==> src/rtl/mvau_wmem_pkg.sv <==
// Shared types for the runtime-loadable MVAU weight memory.
// Load/serve FSM states and the read-latency legality helper.
package mvau_wmem_pkg;

  typedef enum logic [1:0] {
    ST_EMPTY = 2'd0,
    ST_LOAD  = 2'd1,
    ST_READY = 2'd2
  } wmem_state_e;

  // Only a bare BRAM read (1) or BRAM read plus output register (2) is supported.
  function automatic bit rd_lat_legal(input int lat);
    return (lat == 1) || (lat == 2);
  endfunction

endpackage

==> src/rtl/mvau_wmem_bank.sv <==
// One PE weight bank: single write port, single synchronous read port,
// optional output register so the whole read path maps onto a block RAM.
module mvau_wmem_bank #(
  parameter int WIDTH   = 2,
  parameter int DEPTH   = 4,
  parameter int ADDR_BW = 2,
  parameter bit OUT_REG = 1'b0
) (
  input  logic               aclk,
  input  logic               aresetn,
  input  logic               we,
  input  logic [ADDR_BW-1:0] waddr,
  input  logic [WIDTH-1:0]   wdata,
  input  logic               re,
  input  logic               clr,
  input  logic [ADDR_BW-1:0] raddr,
  input  logic               out_en,
  output logic [WIDTH-1:0]   rdata
);

  (* ram_style = "auto" *) logic [WIDTH-1:0] mem [0:DEPTH-1];
  logic [WIDTH-1:0] rd_q;

  always_ff @(posedge aclk) begin
    if (we) begin
      mem[waddr] <= wdata;
    end
  end

  // clr models the RAM output-latch reset used for out-of-range reads.
  always_ff @(posedge aclk or negedge aresetn) begin
    if (!aresetn) begin
      rd_q <= '0;
    end else if (re) begin
      rd_q <= mem[raddr];
    end else if (clr) begin
      rd_q <= '0;
    end
  end

  if (OUT_REG) begin : g_out_reg
    logic [WIDTH-1:0] out_q;

    always_ff @(posedge aclk or negedge aresetn) begin
      if (!aresetn) begin
        out_q <= '0;
      end else if (out_en) begin
        out_q <= rd_q;
      end
    end

    assign rdata = out_q;
  end else begin : g_no_out_reg
    logic unused_out_en;
    assign unused_out_en = out_en;
    assign rdata         = rd_q;
  end

endmodule

==> src/rtl/mvau_weight_mem_multi.sv <==
// Multi-PE weight memory: streamed run-time load (address-major, PE-minor)
// followed by parallel reads of all banks with RD_LAT-cycle latency.
module mvau_weight_mem_multi
  import mvau_wmem_pkg::*;
#(
  parameter int PE           = 2,
  parameter int SIMD         = 2,
  parameter int TW           = 1,
  parameter int WMEM_DEPTH   = 4,
  parameter int WMEM_ADDR_BW = 2,
  parameter int RD_LAT       = 1
) (
  input  logic                       aclk,
  input  logic                       aresetn,
  input  logic [SIMD*TW-1:0]         s_wload_tdata,
  input  logic                       s_wload_tvalid,
  output logic                       s_wload_tready,
  input  logic                       wmem_rd_en,
  input  logic [WMEM_ADDR_BW-1:0]    wmem_addr,
  output logic [PE*SIMD*TW-1:0]      wmem_out,
  output logic                       wmem_valid,
  output logic                       wmem_loaded,
  output logic                       wmem_addr_err
);

  localparam int WORD_W = SIMD * TW;
  localparam int IDX_BW = (WMEM_DEPTH > 1) ? $clog2(WMEM_DEPTH) : 1;
  localparam int PE_BW  = (PE > 1) ? $clog2(PE) : 1;
  localparam logic [WMEM_ADDR_BW:0] DEPTH_LIM = (WMEM_ADDR_BW + 1)'(WMEM_DEPTH);

  if (!rd_lat_legal(RD_LAT)) begin : g_bad_rd_lat
    $error("mvau_weight_mem_multi: RD_LAT must be 1 or 2");
  end

  wmem_state_e       state, state_nxt;
  logic [PE_BW-1:0]  bank_cnt;
  logic [IDX_BW-1:0] addr_cnt;
  logic [RD_LAT-1:0] vld_pipe, err_pipe;
  logic              beat_acc, last_beat, rd_acc, in_range, in_flight;

  assign s_wload_tready = (state == ST_LOAD);
  assign wmem_loaded    = (state == ST_READY);
  assign beat_acc       = s_wload_tvalid && s_wload_tready;
  assign last_beat      = (bank_cnt == PE_BW'(PE - 1)) && (addr_cnt == IDX_BW'(WMEM_DEPTH - 1));
  assign rd_acc         = (state == ST_READY) && wmem_rd_en;
  assign in_range       = ({1'b0, wmem_addr} < DEPTH_LIM);

  // The final pipe stage is the one presenting data, so it no longer blocks a reload.
  if (RD_LAT == 2) begin : g_flight2
    assign in_flight = vld_pipe[0];
  end else begin : g_flight1
    assign in_flight = 1'b0;
  end

  always_ff @(posedge aclk or negedge aresetn) begin
    if (!aresetn) begin
      state <= ST_EMPTY;
    end else begin
      state <= state_nxt;
    end
  end

  always_comb begin
    state_nxt = state;
    case (state)
      ST_EMPTY: if (s_wload_tvalid) state_nxt = ST_LOAD;
      ST_LOAD:  if (beat_acc && last_beat) state_nxt = ST_READY;
      ST_READY: if (s_wload_tvalid && !rd_acc && !in_flight) state_nxt = ST_LOAD;
      default:  state_nxt = ST_EMPTY;
    endcase
  end

  // Counters sit at zero outside LOAD, so every load starts at bank 0, address 0.
  always_ff @(posedge aclk or negedge aresetn) begin
    if (!aresetn) begin
      bank_cnt <= '0;
      addr_cnt <= '0;
    end else if (state != ST_LOAD) begin
      bank_cnt <= '0;
      addr_cnt <= '0;
    end else if (beat_acc) begin
      if (bank_cnt == PE_BW'(PE - 1)) begin
        bank_cnt <= '0;
        addr_cnt <= last_beat ? '0 : addr_cnt + IDX_BW'(1);
      end else begin
        bank_cnt <= bank_cnt + PE_BW'(1);
      end
    end
  end

  always_ff @(posedge aclk or negedge aresetn) begin
    if (!aresetn) begin
      vld_pipe <= '0;
      err_pipe <= '0;
    end else begin
      vld_pipe[0] <= rd_acc;
      err_pipe[0] <= rd_acc && !in_range;
      for (int i = 1; i < RD_LAT; i++) begin
        vld_pipe[i] <= vld_pipe[i-1];
        err_pipe[i] <= err_pipe[i-1];
      end
    end
  end

  assign wmem_valid    = vld_pipe[RD_LAT-1];
  assign wmem_addr_err = err_pipe[RD_LAT-1];

  for (genvar p = 0; p < PE; p++) begin : g_bank
    mvau_wmem_bank #(
      .WIDTH   (WORD_W),
      .DEPTH   (WMEM_DEPTH),
      .ADDR_BW (IDX_BW),
      .OUT_REG (RD_LAT == 2)
    ) u_bank (
      .aclk    (aclk),
      .aresetn (aresetn),
      .we      (beat_acc && (bank_cnt == PE_BW'(p))),
      .waddr   (addr_cnt),
      .wdata   (s_wload_tdata),
      .re      (rd_acc && in_range),
      .clr     (rd_acc && !in_range),
      .raddr   (wmem_addr[IDX_BW-1:0]),
      .out_en  (vld_pipe[0]),
      .rdata   (wmem_out[p*WORD_W +: WORD_W])
    );
  end

endmodule

==> config.mk <==
export PLATFORM = ihp-sg13g2
export DESIGN_NAME = mvau_weight_mem_multi
export DESIGN_NICKNAME = d
export VERILOG_FILES = /design/src/rtl/mvau_wmem_pkg.sv /design/src/rtl/mvau_wmem_bank.sv /design/src/rtl/mvau_weight_mem_multi.sv
export SDC_FILE = /design/constraint.sdc
export NUM_CORES = 1
export LEC_CHECK = 0
export BUFFER_PORTS_ARGS = -buffer_cell sg13g2_buf_2
export CORE_UTILIZATION = 30
export DETAILED_ROUTE_END_ITERATION = 7
export SLEW_MARGIN = 5
export SYNTH_ARGS = -nofsm -noshare
export SYNTH_HDL_FRONTEND = slang
export SYNTH_SLANG_ARGS = --single-unit
==> constraint.sdc <==
create_clock -name aclk -period 0.95 [get_ports aclk]
set_input_delay 0 -clock aclk [delete_from_list [all_inputs] [get_ports aclk]]
set_output_delay 0 -clock aclk [all_outputs]
set_load 0.1 [all_outputs]
==> impl_metrics.tcl, run 1 <==
set metrics [dict create \
    multiInputGateArea_um2 851 \
    die-area_um2 14200 \
    portBuffers 14 \
    grt-ovfl-total 0 \
    cts_buffers 5 \
    synth_seq_cells 26 \
    yosysTopAreaCell "dfrbpq_1" \
    cts_root_buffer "buf_4" \
    nets 138 \
    cts_tree "done" \
    path_max_fanout 4 \
    drv_fanout 0 \
    synth_top_area_share_pct 59.8 \
    rr_worst_depth 4 \
    synth.area.top_cells "dfrbpq_1 (60%), mux2_1 (14%), mux4_1 (7.2%), mux2_2 (2.8%), nor3_1 (1.7%)" \
    ctsHoldBuffers 0 \
    tightest_slew_ns 0.218 \
    fin_util_pct 39.4 \
    seq_area_um2 1280 \
    fill_cells 397 \
    die_h_um 119 \
    status "complete, no violations" \
    dr.first_iter.drc_count 52 \
    worstReg2RegStart "bank_cnt" \
    finalWirelength_mm 3.34 \
    max-cap-violations 0 \
    ant_nets 0 \
    crit_arrival_ns 0.99 \
    drt-wirelength-per-cell_um 25.7 \
    cp-end-kind "register" \
    tns_ns 0 \
    row_count 21 \
    synth.distinct_cells 25 \
    r2r_slack_ns 0.04 \
    max_stage_delay_ns 0.25 \
    maxSlewHeadroom_pct 91.3 \
    die_w_um 119 \
    clock-sinks 26 \
    required_ns 1.03 \
    drtPass1Iterations 4 \
    fin_crit_sh_pct 95.6 \
    syn2layout_area_growth_pct 22.7 \
    cts_max_path_buffers 2 \
    post-route-drc-count 0 \
    critPathKind "register to register" \
    slew_viol_final 0 \
    path_clk_slew_ns 0.05 \
    grt_use_total_pct 3.47 \
    syn_avg_cell_area_um2 25.6 \
    core_um2 6630 \
    hpwlAfterDp_mm 2.57 \
    taps 0 \
    drive_above_1_share_pct 30.8 \
    h-tree-depth 2 \
    skew_ns 0.00441 \
    yosysWarnings 1 \
    clk_latency_ns 0.20 \
    grt_pass1_wl_mm 5.26 \
    startpoint "bank_cnt" \
    gp_congestion 0.452 \
    ys_seq_area_share_pct 59.8 \
    antennaDiodeCount 0 \
    r2r-end "g_bank[1].u_bank.mem[0][1]" \
    netlist_area_um2 2130 \
    setup_violations 0 \
    layout_min_cycle_time_ns 0.908 \
    grt_max_degree 9 \
    viasPerCell 5.49 \
    hp-class "input pin to asynchronous set/reset pin" \
    p_per_area_nw_per_um2 1340 \
    syn_inst 83 \
    hold_viol 0 \
    fmax_mhz 1100 \
    grt_pass1_vias 765 \
    vdd_ir_drop_max_uv 8270 \
    cp_slowest_cell "or4_1" \
    crit_path_start_kind "register" \
    start_util_pct 32.1 \
    p_leak_uw 0.265 \
    crit_path_cell_trace "nand2_2, buf_1, or4_1, mux2_2" \
    ioPinCount 16 \
    antenna_found_initial 0 \
    via_count 714 \
]
-- cells by family (layout without fill, tap and decap cells) --
family / count (synthesis) / in the layout / share of synthesized area [%]
flops: 26 / 26 / 59.8
mux: 24 / 24 / 24.5
simple gates: 21 / 21 / 10.7
buf+inv: 5 / 37 / 1.45
compound gates: 3 / 3 / 1.45
other cells: 2 / 17 / 0.682
xor+xnor: 2 / 2 / 1.36
-- final cells by class --
cell class,count,share of cell area [%]
Clock inverter,2,0.417
Multi-Input combinational cell,50,32.6
Clock buffer,5,2.78
Tie cell,17,4.73
Timing Repair Buffer,27,9.80
Sequential cell,26,49.0
Inverter,3,0.695
-- what timing repair did --
action / 4_1_cts / 5_1_grt
endpoints found under the setup margin: 3 / 17
endpoints found under the hold margin: 0 / 0
pin swaps: 0 / 5
gates cloned: 0 / 0
setup buffers: 0 / 4
resized for setup: 3 / 11
-- cells in the mapped netlist --
library cell,instances
xor2_1,1
mux2_1,17
a21o_1,1
tielo,1
nand2b_1,3
or4_1,2
nor3_2,1
nand2_2,1
nor3_1,4
nor2_1,2
xnor2_1,1
dfrbpq_1,26
inv_1,3
nand3b_1,2
nand3_1,1
o21ai_1,1
buf_1,2
nor2b_1,1
nor4_2,1
tiehi,1
nand2b_2,1
mux2_2,3
nand2_1,2
a21oi_1,1
mux4_1,4
-- sequential cells by signal, indices dropped and copies added, names as in the netlist --
register,flops
g_bank.u_bank.mem,16
g_bank.u_bank.rdata,4
addr_cnt,2
state,2
bank_cnt,1
wmem_valid,1
-- cells in the final DEF, fill, tap and decap left out, drive strengths merged --
cell type	count
inv	5
mux4	4
nor3	5
nand2	3
tielo	1
tiehi	16
nor4	1
mux2	20
buf	32
dfrbpq	26
o21ai	1
xor2	1
a21oi	1
xnor2	1
nand2b	4
nand3	1
a21o	1
nor2	2
nand3b	2
nor2b	1
or4	2
-- report_power, final --
part / internal (uW) / switching (uW)
sequential: 2060 / 181
combinational: 463 / 376
clock: 201 / 224
-- critical path: cells and delay by family, from the launching register on --
family	cells	cell delay, ns
DFF	1	0.21
muxes	1	0.16
and+or+nand+nor	2	0.31
buffers and inverters	1	0.11
-- per-layer routing --
layer | wire [um] | global-route usage, % | up-vias
Metal1 | - | - | 400
Metal2 | 1910 | 9.15 | 312
Metal3 | 1430 | 5.21 | 2
Metal4 | 3 | 0 | 0
Metal5 | 0 | 0 | -
-- worst max path at each step --
stage,end,slack [ns],cells after the start
2_1_floorplan,g_bank[0].u_bank.rdata[0],-0.10,3
3_3_place_gp,g_bank[1].u_bank.mem[1][1],0.05,5
3_5_place_dp,g_bank[1].u_bank.mem[2][0],0.03,4
4_1_cts,g_bank[0].u_bank.mem[2][1],0.01,3
5_1_grt,g_bank[1].u_bank.mem[0][1],-0.01,4
6_report,g_bank[1].u_bank.mem[0][1],0.04,4
-- stage by stage --
step	setup WS (ns)	instance area, um2	cells	hold slack (ns)	power (uW)
floorplan	-0.103	2240	98	0.0970	2770
global placement	0.0514	2430	121	0.212	2980
detailed placement	0.0295	2430	121	0.217	2990
CTS	0.00990	2540	128	0.0140	3440
global route	-0.0116	2610	130	0.00716	3670
finish	0.0422	2610	130	0.0156	3500
Power figures use the tool's default switching activity.
==> inputs of run 2 (changes only) <==
- PLACE_DENSITY: not set -> 0.55
==> run 2 against run 1 <==
Die area unchanged. Core utilization is 0.19 points lower. Hold slack got worse by 0.0031 ns. First-iteration DRC count is 3.8% lower. Non-clock buffer count unchanged. Routed wire length is 1.2% lower. Critical path type unchanged. Critical endpoint is now g_bank[0].u_bank.mem[3][1].
==> impl_metrics.tcl, run 2 (same netlist as run 1, synthesis figures left out) <==
set metrics [dict create \
    skew_ns 0.00400 \
    post-route-drc-count 0 \
    regMostFlops "g_bank.u_bank.mem" \
    path_clk_slew_ns 0.05 \
    whs_ns 0.0125 \
    final_common_cell "dfrbpq_1" \
    grt_max_degree 9 \
    total_power_uw 3480 \
    worstReg2RegStart "state[1]" \
    h-tree-depth 2 \
    cp_slowest_cell "nor3_1" \
    dr.first_iter.drc_count 50 \
    die_h_um 119 \
    hpwlAfterDp_mm 2.64 \
    combPwrFrac_pct 24.4 \
    final_cell_area_um2 2600 \
    r2r_slack_ns 0.001 \
    worst_hold_path.num_cells 3 \
    holdCritStartpoint "wmem_rd_en" \
    tns_ns 0 \
    core_um2 6630 \
    p_leak_uw 0.265 \
    grt-ovfl-total 0 \
    cts_tree "done" \
    r2r-end "g_bank[0].u_bank.mem[3][1]" \
    max-cap-violations 0 \
    multiInputGateArea_um2 836 \
    antenna_found_initial 0 \
    status "complete, no violations" \
    die-area_um2 14200 \
    cp-end-kind "register" \
    setup_violations 0 \
    critPathKind "register to register" \
    grt_pass1_vias 812 \
    cts_root_buffer "buf_4" \
    slew_viol_final 0 \
    required_ns 1.03 \
    portBuffers 14 \
    path_max_fanout 4 \
    taps 0 \
    fmax_mhz 1050 \
    hold_end "wmem_valid" \
    drv_fanout 0 \
    critPathTopFamily "simple AND/OR/NAND/NOR gates" \
    p_int_uw 2710 \
    rr_worst_depth 3 \
    p_per_area_nw_per_um2 1340 \
    clockPowerShare_pct 12.5 \
    viasPerCell 5.44 \
    start_util_pct 32.1 \
    layout_min_cycle_time_ns 0.949 \
    crit_path_start_kind "register" \
    ant_nets 0 \
    clock-sinks 26 \
    rsz0062_at_grt "true" \
    most-common-layout-cells "dfrbpq_1 (25), mux2_1 (17), tiehi (16)" \
    drtPass1Iterations 2 \
    finalWirelength_mm 3.30 \
    syn2layout_area_growth_pct 22.1 \
    p_sw_uw 769 \
    clk_latency_ns 0.20 \
    gp_congestion 0.452 \
    vdd_ir_drop_max_uv 6290 \
    cts_buffers 5 \
    hold_viol 0 \
    drt-wirelength-per-cell_um 25.4 \
    seqPwrFrac_pct 63.1 \
    fin_crit_sh_pct 99.9 \
    tightest_slew_ns 0.229 \
    drive_above_1_share_pct 26.2 \
    placed_area_um2 2430 \
    largest_reg_flops 16 \
    cp_num_buf_inv 0 \
    die_w_um 119 \
    swShare_pct 22.1 \
    antennaDiodeCount 0 \
    cts_max_path_buffers 2 \
    maxSlewHeadroom_pct 90.8 \
    fin_util_pct 39.2 \
    nets 138 \
    via_count 707 \
    max_stage_delay_ns 0.25 \
    crit_arrival_ns 1.03 \
    crit_path_cell_trace "nand3b_1, nor3_1, mux2_1" \
    seq_area_um2 1280 \
    startpoint "state[1]" \
    fill_cells 405 \
    hp-class "input pin to register" \
    grt_use_total_pct 3.52 \
    grt_pass1_wl_mm 5.31 \
    ioPinCount 16 \
    row_count 21 \
]
run 2: cell count changes in the layout (fill, tap and decap cells not counted), sizes merged:
cell,before,now
dlygate4sd3,0,1
buf,32,31
run 2: layout make-up:
| cell class | instances | share of cell area, % |
|---|---|---|
| clock inverter | 2 | 0.419 |
| tie | 17 | 4.75 |
| multi-input combinational | 50 | 32.2 |
| timing repair buffer | 27 | 10.1 |
| clock buffer | 5 | 2.79 |
| sequential | 26 | 49.1 |
| inverter | 3 | 0.628 |
run 2: power groups by stage:
stage                     clock network, uW  logic (uW)  registers [uW]
after floorplan                           0         530            2240
after global placement                    0         768            2220
after detailed placement                  0         776            2220
after CTS                               458         789            2200
after global routing                    498         922            2230
final                                   436         849            2200
run 2: worst max path at each step:
stage | end | slack, ns | depth (start not counted)
2_1_floorplan | g_bank[0].u_bank.rdata[0] | -0.10 | 3
3_3_place_gp | g_bank[1].u_bank.mem[3][1] | 0.02 | 4
3_5_place_dp | g_bank[0].u_bank.mem[3][1] | 0.01 | 3
4_1_cts | g_bank[0].u_bank.mem[3][1] | -0.009 | 3
5_1_grt | state[0] | -0.06 | 5
6_report | g_bank[0].u_bank.mem[3][1] | 0.001 | 3
run 2: through the flow:
step                      cells  setup WS [ns]
after floorplan              98         -0.103
after global placement      121         0.0195
after detailed placement    121        0.00991
after CTS                   129       -0.00870
after global routing        130        -0.0607
final                       130        0.00111
run 2: repair_timing:
item / in CTS / in global routing
pin swaps: 0 / 3
hold buffers: 1 / 0
gates resized for setup: 2 / 8
setup buffers: 0 / 2
endpoints found under the setup margin: 7 / 18
endpoints found under the hold margin: 3 / 0
gates cloned: 0 / 0
run 2: layer usage:
metal	vias to the layer above	wire length [um]	GRT usage, %
Metal2	308	1880	8.62
Metal1	397	-	-
Metal5	-	0	0
Metal4	0	5	0
Metal3	2	1410	5.79
run 2: worst register-to-register path, stage delays in order (launching register included):
cell      delay [ns]
dfrbpq_2        0.20
nand3b_1        0.18
nor3_1          0.25
mux2_1          0.21
